**src/rtl/ballot_collector.sv**
```systemverilog
// ballot_collector: front end for a 4-input majority voter.
// Opens a voting round on start and collects one ballot per voter over a
// valid/ack handshake. The round closes when all four ballots are in or
// when the round timer expires. The latched votes A..D are then presented
// together with a one-cycle votes_valid strobe. Voters that never voted read 0.
module ballot_collector #(
    parameter int TIMEOUT = 16
) (
    input  logic       clk,
    input  logic       rst,
    input  logic       start,
    input  logic [3:0] ballot_valid,
    input  logic [3:0] ballot_val,
    output logic [3:0] ballot_ack,
    output logic       busy,
    output logic       A,
    output logic       B,
    output logic       C,
    output logic       D,
    output logic [3:0] voted,
    output logic       votes_valid,
    output logic       timed_out
);

    localparam int            TW     = $clog2(TIMEOUT + 1);
    localparam logic [TW-1:0] W_LAST = TW'(TIMEOUT - 1);

    typedef enum logic [1:0] {
        S_IDLE,
        S_COLLECT,
        S_DONE
    } state_t;

    state_t        r_state;
    state_t        w_next;
    logic [TW-1:0] r_timer;
    logic [3:0]    r_votes;
    logic [3:0]    r_voted;
    logic [3:0]    r_ack;
    logic          r_timed_out;

    logic [3:0]    w_accept;
    logic [3:0]    w_voted_next;
    logic          w_all;
    logic          w_last;

    // Ballots accepted this edge: valid, not yet voted, and only while collecting.
    // NOTE: every signal gets a default at the top of an always_comb, so no path leaves it unassigned and no latch is inferred.
    always_comb begin
        w_accept = 4'b0000;
        if (r_state == S_COLLECT) begin
            w_accept = ballot_valid & ~r_voted;
        end
        w_voted_next = r_voted | w_accept;
        w_all        = &w_voted_next;
        w_last       = (r_timer == W_LAST);
    end

    // State register.
    // NOTE: sequential state uses non-blocking assignments so every flop samples pre-edge values.
    always_ff @(posedge clk) begin
        if (rst) begin
            r_state <= S_IDLE;
        end else begin
            r_state <= w_next;
        end
    end

    // Next-state logic and state-decoded outputs. Completion outranks timeout.
    always_comb begin
        w_next      = r_state;
        busy        = 1'b0;
        votes_valid = 1'b0;
        unique case (r_state)
            S_IDLE: begin
                if (start) begin
                    w_next = S_COLLECT;
                end
            end
            S_COLLECT: begin
                busy = 1'b1;
                if (w_all || w_last) begin
                    w_next = S_DONE;
                end
            end
            S_DONE: begin
                busy        = 1'b1;
                votes_valid = 1'b1;
                w_next      = S_IDLE;
            end
            default: begin
                w_next = S_IDLE;
            end
        endcase
    end

    // Round datapath: clear on round open, latch first ballot per voter,
    // count COLLECT cycles, and hold results from DONE until the next open.
    always_ff @(posedge clk) begin
        if (rst) begin
            r_timer     <= '0;
            r_votes     <= 4'b0000;
            r_voted     <= 4'b0000;
            r_ack       <= 4'b0000;
            r_timed_out <= 1'b0;
        end else begin
            r_ack <= 4'b0000;
            unique case (r_state)
                S_IDLE: begin
                    if (start) begin
                        r_timer     <= '0;
                        r_votes     <= 4'b0000;
                        r_voted     <= 4'b0000;
                        r_timed_out <= 1'b0;
                    end
                end
                S_COLLECT: begin
                    r_ack   <= w_accept;
                    r_votes <= (r_votes & ~w_accept) | (ballot_val & w_accept);
                    r_voted <= w_voted_next;
                    r_timer <= r_timer + 1'b1;
                    if (!w_all && w_last) begin
                        r_timed_out <= 1'b1;
                    end
                end
                default: begin
                end
            endcase
        end
    end

    assign ballot_ack = r_ack;
    assign voted      = r_voted;
    assign timed_out  = r_timed_out;
    assign A          = r_votes[0];
    assign B          = r_votes[1];
    assign C          = r_votes[2];
    assign D          = r_votes[3];

endmodule

```
**config.mk**
```make
export PLATFORM = asap7
export DESIGN_NAME = ballot_collector
export DESIGN_NICKNAME = d
export VERILOG_FILES = /design/src/rtl/ballot_collector.sv
export SDC_FILE = /design/constraint.sdc
export NUM_CORES = 1
export LEC_CHECK = 0
export ABC_AREA = 1
export ABC_CLOCK_PERIOD_IN_PS = 405
export BUFFER_PORTS_ARGS = -buffer_cell BUFx2_ASAP7_75t_R
export CAP_MARGIN = 5
export CORE_MARGIN = 1.5
export CORE_UTILIZATION = 55
export CORNER = TC
export DETAILED_ROUTE_END_ITERATION = 10
export PLACE_DENSITY = 0.82
export SETUP_SLACK_MARGIN = 10.0
export SYNTH_ARGS = -nofsm -noshare
export SYNTH_HDL_FRONTEND = slang
export SYNTH_SLANG_ARGS = --single-unit
```
**constraint.sdc**
```tcl
# times in ps, capacitances in fF
create_clock -name clk -period 405 [get_ports clk]
set_clock_uncertainty 20 [all_clocks]
set_input_delay 40.5 -clock clk [delete_from_list [all_inputs] [get_ports clk]]
set_output_delay 40.5 -clock clk [all_outputs]
set_load 5 [all_outputs]
```
# Yosys cells after proc, flatten, opt, wreduce, memory -nomap -nowiden
# Cells that the tools add are included.
[op_classes]
add_sub_neg = 1
n_eq_ne = 6
mux = 14
n_bitwise = 8
n_reduce_logical = 11
[ops]
columns = ["operator", "n"]
rows = [
  ["$pmux W4 S2", 2],
  ["$and A4 B4 Y4", 3],
  ["$pmux W5 S2", 1],
  ["$mux W4", 2],
  ["$not A4 Y4", 2],
  ["$or A4 B4 Y4", 2],
  ["$add A5 B1 Y5 const B", 1],
  ["$eq A5 B4 Y1 const B", 1],
  ["$mux W5", 1],
  ["$mux W1", 4],
  ["$mux W2", 2],
  ["$ne A2 B1 Y1 const B", 2],
  ["$pmux W2 S2", 1],
  ["$reduce_and A2 Y1", 2],
  ["$reduce_and A4 Y1", 1],
  ["$reduce_or A2 Y1", 2],
  ["$reduce_and A3 Y1", 1],
  ["$eq A2 B1 Y1 const B", 1],
  ["$eq A2 B2 Y1 const B", 1],
  ["$logic_not A2 Y1", 1],
  ["$ne A2 B2 Y1 const B", 1],
  ["$pmux W1 S2", 1],
  ["$reduce_bool A2 Y1", 1],
  ["$logic_and A1 B1 Y1", 1],
  ["3 further kinds", 3],
]
[word_totals]
ff_bits = 20
inputBits = 11
out_inout_bits = 15

# Logic depth before layout (Yosys ltp)
# Gate-level depths: netlist (run 1).
[logic_depth]
depth_word = 9
depth_mapped = 7
mapped_depth_nobuf = 7

# Least setup slack after synthesis (run 1)
# No wires, ideal clock.
[synth_timing]
path_type = "reg-to-reg"
startpoint = "reg r_state[1]"
endpoint = "reg r_timed_out, in the netlist timed_out"
setup_ps = 20.4
arrival_ps = 201.9
setup_slack_ps = 162.7
stages_incl_launch_ff = 7
n_path_buf = 0
cell_sequence = "DFFHQNx1 NAND2x2 OAI21x1 NAND2x1 OAI21x1 AND2x2 NOR2x2"
[synth_between]
elab_chain_cells = 8
elab_cells_between_ends = 12
[synth_lines]
columns = ["element", "line_no", "source"]
rows = [
  ["start, declared", "34", "state_t r_state;"],
  ["start signal, assigned", "65", "r_state <= w_next;"],
  ["$eq A2 B1 Y1", "51, 108", ""],
  ["$mux W4", "51", "if (r_state == S_COLLECT) begin"],
  ["$or A4 B4 Y4", "54", "w_voted_next = r_voted | w_accept;"],
  ["$reduce_and A4 Y1", "55", "w_all = &w_voted_next;"],
  ["$logic_not A1 Y1", "122", "if (!w_all && w_last) begin"],
  ["$logic_and A1 B1 Y1", "122", ""],
  ["$ne A2 B1 Y1 (no line)", "n/a", ""],
  ["$reduce_and A3 Y1 (no line)", "n/a", ""],
  ["end signal, assigned", "105", "r_timed_out <= 1'b0;"],
  ["end signal, assigned", "114", "r_timed_out <= 1'b0;"],
  ["end signal, assigned", "123", "r_timed_out <= 1'b1;"],
  ["end, declared", "40", "logic r_timed_out;"],
]
# Parallel ways exist; a longest one is shown, timed or not.
# A chain may end at the register's enable or synchronous reset.

# Final worst setup path (run 1)
[layout_timing]
startpoint = "reg r_state[1]"
endpoint = "out busy"
[layout_between]
elab_chain_cells = 3
elab_cells_between_ends = 4
[layout_lines]
columns = ["element", "line_no", "source"]
rows = [
  ["$eq A2 B1 Y1 or $eq A2 B2 Y1 (tied branches)", "74", "unique case (r_state)"],
  ["$reduce_or A2 Y1 (no line) (*)", "n/a", ""],
  ["$mux W1 (*)", "74", ""],
  ["end, declared", "15", "output logic busy,"],
]
# Every way passes the cells marked *; elsewhere a longest branch is shown, timed or not.

==> results of run 1 <==
-- cells by family (layout without fill, tap and decap cells) --
group           count (synthesis)  after routing  synth area share (%)
compound gates                 24             24                  19.9
buf+inv                        25             57                  9.25
flops                          20             20                  42.1
simple gates                   40             40                  28.8
-- sequential cells by signal, summed over array words and instances, names as in the netlist --
signal and cells:
r_timer 5, ballot_ack 4, r_votes 4, voted 4
r_state 2, timed_out 1
-- worst min path at each step --
stage,end,slack (ps),depth (start not counted)
3_5_place_dp,r_timer[1]$_SDFFE_PP0P_,41,1
4_1_cts,ballot_ack[2]$_SDFF_PP0_,3,3
5_1_grt,r_votes[0]$_SDFFE_PP0P_,1,3
3_3_place_gp,r_timer[1]$_SDFFE_PP0P_,40,1
2_1_floorplan,ballot_ack[2]$_SDFF_PP0_,23,1
6_report,ballot_ack[2]$_SDFF_PP0_,3,3
-- cell type report --
cell class	count	area (um^2)
Fill cell	132	6.90
Multi-Input combinational cell	64	6.75
Sequential cell	20	5.83
Timing Repair Buffer	29	2.11
Inverter	24	1.17
Tap cell	36	1.05
Clock buffer	4	0.335
-- worst min-delay path, cell delays in order --
cell and delay, ps:
BUFx2_ASAP7_75t_R 15, BUFx2_ASAP7_75t_R 18, AND3x1_ASAP7_75t_R 15
-- layer usage --
| layer | global-route usage [%] | part of all wire [%] | routed length, um |
|---|---|---|---|
| M3 | 9.06 | 44 | 106 |
| M2 | 10.0 | 40 | 96 |
| M5 | 2.71 | 6.3 | 15 |
| M6 | 0 | 0 | 0 |
| M7 | 0 | 0 | 0 |
| M4 | 2.05 | 9.2 | 22 |
-- where the power goes --
part           leakage (uW)  total (uW)  internal [uW]  switching [uW]
sequential          0.00442        64.3           61.8            2.43
combinational        0.0101        27.6           10.2            17.3
clock              0.000341        30.1           12.2            18.0
total                0.0149         122           84.3            37.7
-- placed cells by master (no fill, tap or decap), drive strengths merged --
| cell | Yosys | layout |
|---|---|---|
| BUF | 1 | 33 |
| INV | 24 | 24 |
| DFFHQN | 20 | 20 |
| NOR2 | 11 | 11 |
| OAI21 | 10 | 10 |
| NAND2 | 10 | 10 |
| AND2 | 9 | 9 |
| AND3 | 5 | 5 |
| OA21 | 5 | 5 |
| AO32 | 3 | 3 |
| OR3 | 2 | 2 |
| AO21 | 2 | 2 |
| OA211 | 2 | 2 |
| OR2 | 1 | 1 |
| NAND3 | 1 | 1 |
| AOI21 | 1 | 1 |
| NOR3 | 1 | 1 |
| AOI221 | 1 | 1 |
-- through the flow --
stage | utilization, % | setup slack [ps] | instance area (um^2) | power [uW] | cells
after floorplan | - | 163 | 13.9 | 88.0 | 109
after global placement | 68.8 | 154 | 16.6 | 93.7 | 169
after detailed placement | 68.8 | 151 | 16.6 | 94.0 | 169
after CTS | 71.4 | 94.1 | 17.2 | 122 | 177
after global routing | 71.4 | 85.1 | 17.2 | 126 | 177
final | 71.4 | 95.4 | 17.2 | 122 | 177
-- what timing repair did --
item | CTS | global route
endpoints found under the hold margin | 4 | 0
hold buffers | 4 | 0
endpoints found under the setup margin | 0 | 0
==> impl_results.md, run 1 <==
* Buffer count from post-CTS setup fixing at 0
* Worst VDD drop at between 3000 and 4000 uV
* Transition time at the pin with the least slew margin at 69.0 ps
* Endpoint arrival time on the critical path at between 200 and 250 ps
* Cell at the root of the clock tree: BUFx2_ASAP7_75t_R
* Sequential element share of the synthesized area at a little over two fifths
* Crit path capture type: output pin
* Total Neg Setup Slack at 0 ps
* Total CTS buffers at 3
* Final count of pins violating max slew at 0
* Tightest hold margin at 3.49 ps
* TritonCTS clock tree: done
* Top-count cell post-synth: INVx1_ASAP7_75t_R
* Post-route fraction of the period consumed by the critical path at between 70 and 80%
* GRT Overall Usage at 4.86%
* Logic depth of the worst register-to-register path at 6
* Origin of the worst min-delay path: ballot_valid[2]
* Chip height at 8.02 um
* Synth cell count leaders: INVx1_ASAP7_75t_R (22), DFFHQNx1_ASAP7_75t_R (20), OAI21x1_ASAP7_75t_R (10), AND2x2_ASAP7_75t_R (9), NOR2x1_ASAP7_75t_R (8)
* Antenna diode instance count at 0
* Crit path to: busy
* Reg2reg start: r_state[1]$_SDFFE_PP0P_
* Clock transition at the registers of the reported paths at around 34 ps
* Summed instance area of the synthesized netlist at around 14 um^2
* WL final at approximately 240 um
* Share of layout cells above drive strength 1 at slightly above 40%
* Leading post-synthesis cells by cell area: DFFHQNx1_ASAP7_75t_R (42%), OAI21x1_ASAP7_75t_R (8.4%), INVx1_ASAP7_75t_R (6.9%), AND2x2_ASAP7_75t_R (5.7%), NOR2x1_ASAP7_75t_R (5.0%)
* Count of instances resized after the clock tree is built at 0
* DR pass1 iterations at 4
* R2R setup slack at between 150 and 200 ps
* Die Span X at around 8 um
* Number of core rows at 18
* Cell type contributing the most total cell area after synthesis: DFFHQNx1_ASAP7_75t_R
* Yosys synthesis warning count at 1
* Ordered cell list for the critical path: NAND2x2 -> INVx6 -> OR2x2 -> BUFx2
* Maximum achievable frequency at 3.23 GHz
* Layout Nets at 153
* MaxCap Viol Count at 0
* Synth-to-layout area growth at 24.4%
* Via-to-Cell Ratio at ~5.6
* Startpoint class of the critical path: flip-flop
* Standby leakage power at between 0.01 and 0.015 uW
* Yosys top cell area share at 42.1%
* Number of stages on the worst setup path at 4
* Final setup violating endpoints at 0
* Crit Reg-Reg Endpoint: timed_out$_SDFFE_PP0P_
* First-pass GRT wire length at slightly above 400 um
* Status: finished clean
* Worst relative slew slack at between 70% and 80%
* DIE AREA at between 60 and 70 um^2
* Initial core utilization at between 50% and 60%
* Async set-reset flop share out of synthesis at 0%
* Syn Inst Count at around 110
* Minimum period implied by the final worst setup slack at 310 ps
* Top delay family on crit path: simple AND/OR/NAND/NOR gates
* Power density of the placed cells at a little over 7000 nW/um^2
* IO buf count at 25
* CP peak stage delay at ~76 ps
* Slowest cell on the critical path: DFFHQNx1_ASAP7_75t_R
* Number of H-tree branching levels at 1
* Biggest fanout along the worst timing path at 10
* Placeable core region at roughly 24 um^2
* Sum of buffers and inverters on the critical path at 2
* Vias in the first global route at 962
* Synthesized flop and latch total at 20
* Distinct cell type count after synthesis at 22
* Total DRC errors in the routed layout at 0
* Estimated wirelength of the detail-placed design at just under 200 um
* Post-detailed-route wirelength per cell at 1.36 um
* Primary FF master, synth: DFFHQNx1_ASAP7_75t_R
* Grt total ovfl at 0
* CP required at ~340 ps
* Maximum number of pins on one net before global-route repair at 12
* Start-to-end type of the worst setup path: flip-flop to output pin
* IO Pins at 26
* Insertion delay of the later-clocked pin in the worst-skew pair at 47 ps
* Final hold violation count at 0
* Number of nets produced by synthesis at between 100 and 150
* HP Class: primary input to flip-flop
* Initial DRC count at 12
* Global placer's final weighted congestion at ~0.5
* Post-synthesis average cell area at 0.127 um^2
* Detailed-route via count at around 980
* Number of buffers on the longest clock path at 2
* RSZ-0062 raised after global routing: no
* Source of the critical timing path: r_state[1]$_SDFFE_PP0P_
* Post-route antenna net violation count at 0
* Number of clock sinks at 20
(Power assumes the default switching activity.)
==> run 2, diff against run 1 <==
Settings changed: ABC_CLOCK_PERIOD_IN_PS 405 to 320, CORE_UTILIZATION 55 to 53, PLACE_DENSITY 0.82 to 0.8.
Clock period 405 ps to 320 ps, I/O delays scaled along.
==> run 2 against run 1 <==
Compared with the run above: global-route usage about the same; first-iteration DRC count increased by 58%; clock power increased by 18%; utilization increased by 2.3 points; total power increased by 29%; combinational power increased by 46%; cell count increased by 6.8%; non-clock buffer count increased by 12.
==> impl_results.md, run 2 (synthesis results as in run 1) <==
* DIE AREA at 65.8 um^2 (+2.4%)
* Grt total ovfl at 0 (unchanged)
* Switching fraction of total power at 32.3% (+1.4 points)
* Final hold violation count at 0 (unchanged)
* Initial core utilization at 56.2% (-1.2 points)
* R2R setup slack at 57 ps (-93 ps)
* Fraction of power consumed by the clock network at 22.6% (-2.1 points)
* Crit path to: busy
* Flip-flop count of the largest register, all copies and words added at 5 (unchanged)
* Share of layout cells above drive strength 1 at 45.8% (+4.6 points)
* Detailed-route via count at 1024 (+4.1%)
* Worst VDD drop at 4380 uV (+37%)
* WL final at 264 um (+10%)
* Transition time at the pin with the least slew margin at 66.5 ps (-2.53 ps)
* Worst relative slew slack at 79.2% (+0.79 points)
* RSZ-0062 raised after global routing: no
* Final setup margin at 22.4 ps (-73.0 ps)
* Most frequent cells in the layout: BUFx2_ASAP7_75t_R (37), INVx1_ASAP7_75t_R (22), DFFHQNx1_ASAP7_75t_R (20)
* Total CTS buffers at 3 (unchanged)
* IO buf count at 25 (unchanged)
* Cell at the root of the clock tree: BUFx2_ASAP7_75t_R
* Post-detailed-route wirelength per cell at 1.40 um (+3.0%)
* Maximum number of pins on one net before global-route repair at 13 (+1)
* Source of the critical timing path: r_state[1]$_SDFFE_PP0P_
* IO Pins at 26 (unchanged)
* Post-route fraction of the period consumed by the critical path at between 90 and 100%
* Initial DRC count at 19 (+7)
* GRT Overall Usage at 4.86% (about the same)
* Relative contribution of combinational cells to total power at 25.7% (+3.1 points)
* Footprint of the multi-input gates at 6.75 um^2 (unchanged)
* Via-to-Cell Ratio at 5.42 (-2.5%)
* DR pass1 iterations at 2 (-2)
* Part of the power in registers at 51.8% (-0.9 points)
* Total Neg Setup Slack at 0 ps (unchanged)
* Final setup violating endpoints at 0 (unchanged)
* Reg2reg start: r_state[1]$_SDFFE_PP0P_
* Total DRC errors in the routed layout at 0 (unchanged)
* Global placer's final weighted congestion at 0.506 (+1.4%)
* Biggest fanout along the worst timing path at 8 (-2)
* Power density of the placed cells at 8640 nW/um^2 (+22%)
* Post-route antenna net violation count at 0 (unchanged)
* Startpoint class of the critical path: flip-flop
* HP Class: primary input to flip-flop
* Endpoint arrival time on the critical path at 246 ps (-4 ps)
* Antenna diode instance count at 0 (unchanged)
* Most flops, register: r_timer
* First-pass GRT wire length at 420 um (+1.7%)
* MaxCap Viol Count at 0 (unchanged)
* Synth-to-layout area growth at 31.1%
* Worst Setup Slack post-DPL at 65.5 ps (-85.5 ps)
* Minimum period implied by the final worst setup slack at ~300 ps
* Chip height at 8.11 um (+1.2%)
* Logic depth of the worst register-to-register path at 7 (+1)
* Final count of pins violating max slew at 0 (unchanged)
* Insertion delay of the later-clocked pin in the worst-skew pair at 48 ps (about the same)
* Commonest non-fill, non-tap cell in the layout: BUFx2_ASAP7_75t_R
* Number of core rows at 18 (unchanged)
* CP required at 268 ps (-76 ps)
* Cell internal power dissipation at 106 uW (+26%)
* Clock transition at the registers of the reported paths at 37 ps (+3 ps)
* Status: finished clean
* Estimated wirelength of the detail-placed design at 199 um (+1.8%)
* Layout Nets at 165 (+7.8%)
* Cell depth of the worst min-delay path at 4 (+1)
* Number of clock sinks at 20 (unchanged)
* Maximum achievable frequency at 3.36 GHz
* Register Area at 5.83 um^2 (unchanged)
* Number of H-tree branching levels at 1 (unchanged)
* Start-to-end type of the worst setup path: flip-flop to output pin
* Vias in the first global route at 969 (+0.73%)
* NetSw at 50.8 uW (+35%)
* TritonCTS clock tree: done
* Placeable core region at 24.7 um^2 (+2.2%)
* FILL cells at 118 (-11%)
* Number of buffers on the longest clock path at 2 (unchanged)
* Die Span X at 8.11 um (+1.2%)
* Standby leakage power at 0.0161 uW (+8.2%)
* Crit path capture type: output pin
* Crit Reg-Reg Endpoint: timed_out$_SDFFE_PP0P_
## run 2: changes by cell type in the layout (fill, tap and decap cells not counted), sizes merged
cell  before  now
BUF       33   44
INV       24   25
## run 2: repair_timing
item | in CTS | in global routing
setup endpoints to repair | 0 | 1
endpoints found under the hold margin | 10 | 0
setup buffers | 0 | 7
resized for setup | 0 | 0
hold buffers | 9 | 0
## run 2: worst min path at each step
stage | from | end | slack (ps)
2_1_floorplan | ballot_valid[2] | ballot_ack[2]$_SDFF_PP0_ | 15
3_3_place_gp | ballot_valid[2] | ballot_ack[2]$_SDFF_PP0_ | 35
3_5_place_dp | ballot_valid[2] | ballot_ack[2]$_SDFF_PP0_ | 35
4_1_cts | ballot_valid[0] | voted[0]$_SDFFE_PP0P_ | 0.3
5_1_grt | ballot_valid[0] | ballot_ack[0]$_SDFF_PP0_ | 0.4
6_report | ballot_valid[0] | voted[0]$_SDFFE_PP0P_ | 0.9
## run 2: metrics by stage
stage | utilization [%] | hold slack (ps) | cells | power, uW | area (um^2)
global placement | 67.4 | 34.7 | 169 | 119 | 16.6
CTS | 71.2 | 0.289 | 182 | 153 | 17.6
finish | 73.7 | 0.896 | 189 | 157 | 18.2
global route | 73.7 | 0.361 | 189 | 161 | 18.2
detailed placement | 67.4 | 34.7 | 169 | 119 | 16.6
floorplan | - | 14.6 | 109 | 111 | 13.9
## run 2: per-layer routing
layer	track usage [%]	vias up	routed length, um
M3	9.37	51	123
M4	1.97	15	21
M7	0	-	0
M2	10.1	526	104
M1	-	432	-
M6	0	0	0
M5	2.44	0	14
## run 2: cell type report
class                      instances  share of cell area (%)
multi-input combinational         64                    37.1
sequential                        20                    32.1
tap                               36                    5.77
inverter                          24                    6.42
timing repair buffer              41                    17.0
clock buffer                       3                    1.20
clock inverter                     1                   0.401
## run 2: power groups by stage
stage	sequential (uW)	clock [uW]	combinational (uW)
final	81.3	35.5	40.3
after global routing	81.5	37.2	42.1
after CTS	81.4	35.5	36.3
after detailed placement	84.8	0	34.4
after global placement	84.7	0	34.0
after floorplan	84.5	0	26.9
## run 2: critical path, cell delays in order, from the launching register on
cell and delay, ps:
DFFHQNx1_ASAP7_75t_R 79, NAND2x2_ASAP7_75t_R 40, INVx6_ASAP7_75t_R 19, OR2x2_ASAP7_75t_R 28
BUFx2_ASAP7_75t_R 27
==> run 3, diff against run 2 <==
Settings changed: MAX_ROUTING_LAYER from default to M5.
==> run 3 against run 2 <==
Compared with the run above: sequential power hardly changed; register-to-register slack hardly changed; combinational power hardly changed; critical path depth stayed put; hold slack hardly changed; flip-flop and latch count stayed put; highest routed layer unchanged; first-iteration DRC count is 32% higher; clock-buffer cell count stayed put; largest power group unchanged; fmax is 0.37% higher.
==> impl_results.md, run 3 (synthesis results as in run 1) <==
* Status: finished clean
* CP peak stage delay at 79 ps (about the same)
* Final setup margin at 23.5 ps (+1.10 ps)
* Worst relative slew slack at 79.4% (+0.14 points)
* Count of instances resized after the clock tree is built at 0 (unchanged)
* TritonCTS clock tree: done
* Maximum number of pins on one net before global-route repair at 13 (unchanged)
* Most flops, register: r_timer
* Post-route antenna net violation count at 0 (unchanged)
* Reg2reg start: r_state[1]$_SDFFE_PP0P_
* Grt total ovfl at 0 (unchanged)
* RSZ-0062 raised after global routing: no
* Worst Setup Slack post-DPL at 65.4 ps (-0.0570 ps)
* Detailed-route via count at 1015 (-0.88%)
* Number of core rows at 18 (unchanged)
* Layout Nets at 165 (unchanged)
* Sum of buffers and inverters on the critical path at 2 (unchanged)
* Flip-flop count of the largest register, all copies and words added at 5 (unchanged)
* Global placer's final weighted congestion at 0.538 (+6.2%)
* Crit path capture type: output pin
* GRT Overall Usage at 6.33% (+1.5 points)
* NetSw at 50.9 uW (+0.24%)
* Ordered cell list for the critical path: NAND2x2 -> INVx6 -> OR2x2 -> BUFx2
* HP Class: primary input to flip-flop
* Total DRC errors in the routed layout at 0 (unchanged)
* Logic depth of the worst register-to-register path at 7 (unchanged)
* Minimum period implied by the final worst setup slack at 297 ps (-1.10 ps)
* Standby leakage power at 0.0161 uW (unchanged)
* Startpoint class of the critical path: flip-flop
* Vias in the first global route at 976 (+0.72%)
* Synth-to-layout area growth at 31.1% (unchanged)
* Start-to-end type of the worst setup path: flip-flop to output pin
* Number of clock sinks at 20 (unchanged)
* CP required at 268 ps (about the same)
* DIE AREA at 65.8 um^2 (unchanged)
* Post-route fraction of the period consumed by the critical path at 92.7% (-0.34 points)
* Antenna diode instance count at 0 (unchanged)
* Share of layout cells above drive strength 1 at 45.8% (unchanged)
* FILL cells at 118 (unchanged)
* Transition time at the pin with the least slew margin at 66.0 ps (-0.440 ps)
* Crit Reg-Reg Endpoint: timed_out$_SDFFE_PP0P_
* Source of the critical timing path: r_state[1]$_SDFFE_PP0P_
* Top delay family on crit path: flip-flops
* Cell at the root of the clock tree: BUFx2_ASAP7_75t_R
* Switching fraction of total power at 32.4% (+0.053 points)
* IO buf count at 25 (unchanged)
* MaxCap Viol Count at 0 (unchanged)
* WL final at 263 um (-0.38%)
* IO Pins at 26 (unchanged)
* M3 capacity usage during global routing at 9.23% (-0.14 points)
* Endpoint arrival time on the critical path at 245 ps (about the same)
* Maximum achievable frequency at 3.37 GHz (+0.37%)
* Worst VDD drop at 4370 uV (-0.15%)
* Chip height at 8.11 um (unchanged)
* Placeable core region at 24.7 um^2 (unchanged)
* Initial core utilization at 56.2% (unchanged)
* Global-route track usage on M4 at 1.35% (-0.62 points)
* M2 demand-to-capacity share in global routing at 10.8% (+0.71 points)
* Estimated wirelength of the detail-placed design at 199 um (unchanged)
* Final count of pins violating max slew at 0 (unchanged)
* Via-to-Cell Ratio at 5.37 (-0.88%)
* Crit path to: busy
* Die Span X at 8.11 um (unchanged)
* Fraction of power consumed by the clock network at 22.7% (about the same)
* Number of H-tree branching levels at 1 (unchanged)
* Part of the power in registers at 51.7% (about the same)
* First-pass GRT wire length at 418 um (-0.48%)
* Most frequent cells in the layout: BUFx2_ASAP7_75t_R (37), INVx1_ASAP7_75t_R (22), DFFHQNx1_ASAP7_75t_R (20)
* Commonest non-fill, non-tap cell in the layout: BUFx2_ASAP7_75t_R
* Clock transition at the registers of the reported paths at 37 ps (about the same)
* Insertion delay of the later-clocked pin in the worst-skew pair at 48 ps (about the same)
* Relative contribution of combinational cells to total power at 25.6% (about the same)
* R2R setup slack at 58 ps (about the same)
* DR pass1 iterations at 2 (unchanged)
* Biggest fanout along the worst timing path at 8 (unchanged)
* Number of stages on the worst setup path at 4 (unchanged)
* Post-detailed-route wirelength per cell at 1.39 um (-0.38%)
* Final setup violating endpoints at 0 (unchanged)
* Total power at 157 uW (about the same)
* Most used routing layer: M2
* Number of buffers on the longest clock path at 2 (unchanged)
* Final hold violation count at 0 (unchanged)
* Cell internal power dissipation at 106 uW (about the same)
* Power density of the placed cells at 8650 nW/um^2 (about the same)
* Total CTS buffers at 3 (unchanged)
* Initial DRC count at 25 (+6)
* Slowest cell on the critical path: DFFHQNx1_ASAP7_75t_R
* Total Neg Setup Slack at 0 ps (unchanged)
## run 3: area by class of cell
| type | count | area [um^2] | share of cell area, % |
|---|---|---|---|
| Clock buffer | 3 | 0.219 | 1.20 |
| Clock inverter | 1 | 0.0729 | 0.401 |
| Inverter | 24 | 1.17 | 6.42 |
| Multi-Input combinational cell | 64 | 6.75 | 37.1 |
| Sequential cell | 20 | 5.83 | 32.1 |
| Tap cell | 36 | 1.05 | 5.77 |
| Timing Repair Buffer | 41 | 3.09 | 17.0 |
## run 3: layer usage
metal  up-vias  wire (um)
M6           0          0
M5           0         16
M4          15         16
M2         520        110
M3          48        121
M1         432          -
M7           -          0
## run 3: worst register-to-register path: stages, from the launching register on
cell and delay, ps:
DFFHQNx1_ASAP7_75t_R 79, NAND2x2_ASAP7_75t_R 40, BUFx3_ASAP7_75t_R 29, OAI21x1_ASAP7_75t_R 12
NAND2x1_ASAP7_75t_R 24, OAI21x1_ASAP7_75t_R 16, AND2x2_ASAP7_75t_R 26, NOR2x2_ASAP7_75t_R 10
## run 3: power groups by stage
stage	Sequential, uW	Clock (uW)	Combinational [uW]
after floorplan	84.5	0	26.9
after global placement	84.7	0	34.0
after detailed placement	84.8	0	34.4
after CTS	81.4	35.5	36.3
after global routing	81.5	37.2	42.1
final	81.3	35.7	40.2
## run 3: worst min-delay path by stage
stage / startpoint / to / depth (start not counted) / slack [ps]
6_report: ballot_valid[0] / voted[0]$_SDFFE_PP0P_ / 4 / 0.9
5_1_grt: ballot_valid[0] / ballot_ack[0]$_SDFF_PP0_ / 4 / 0.4
4_1_cts: ballot_valid[0] / voted[0]$_SDFFE_PP0P_ / 4 / 0.3
3_5_place_dp: ballot_valid[2] / ballot_ack[2]$_SDFF_PP0_ / 2 / 35
3_3_place_gp: ballot_valid[2] / ballot_ack[2]$_SDFF_PP0_ / 2 / 35
2_1_floorplan: ballot_valid[2] / ballot_ack[2]$_SDFF_PP0_ / 1 / 15
## run 3: timing repair
| item | in CTS | in global routing |
|---|---|---|
| hold endpoints to repair | 10 | 0 |
| setup endpoints to repair | 0 | 1 |
| hold buffers | 9 | 0 |
| setup buffers | 0 | 7 |
## run 3: per-stage QoR
step           cells  hold WS (ps)  util [%]  instance area [um^2]
3_3_place_gp     169          34.7      67.4                  16.6
5_1_grt          189         0.414      73.7                  18.2
4_1_cts          182         0.282      71.2                  17.6
3_5_place_dp     169          34.7      67.4                  16.6
2_1_floorplan    109          14.6         -                  13.9
6_report         189         0.869      73.7                  18.2
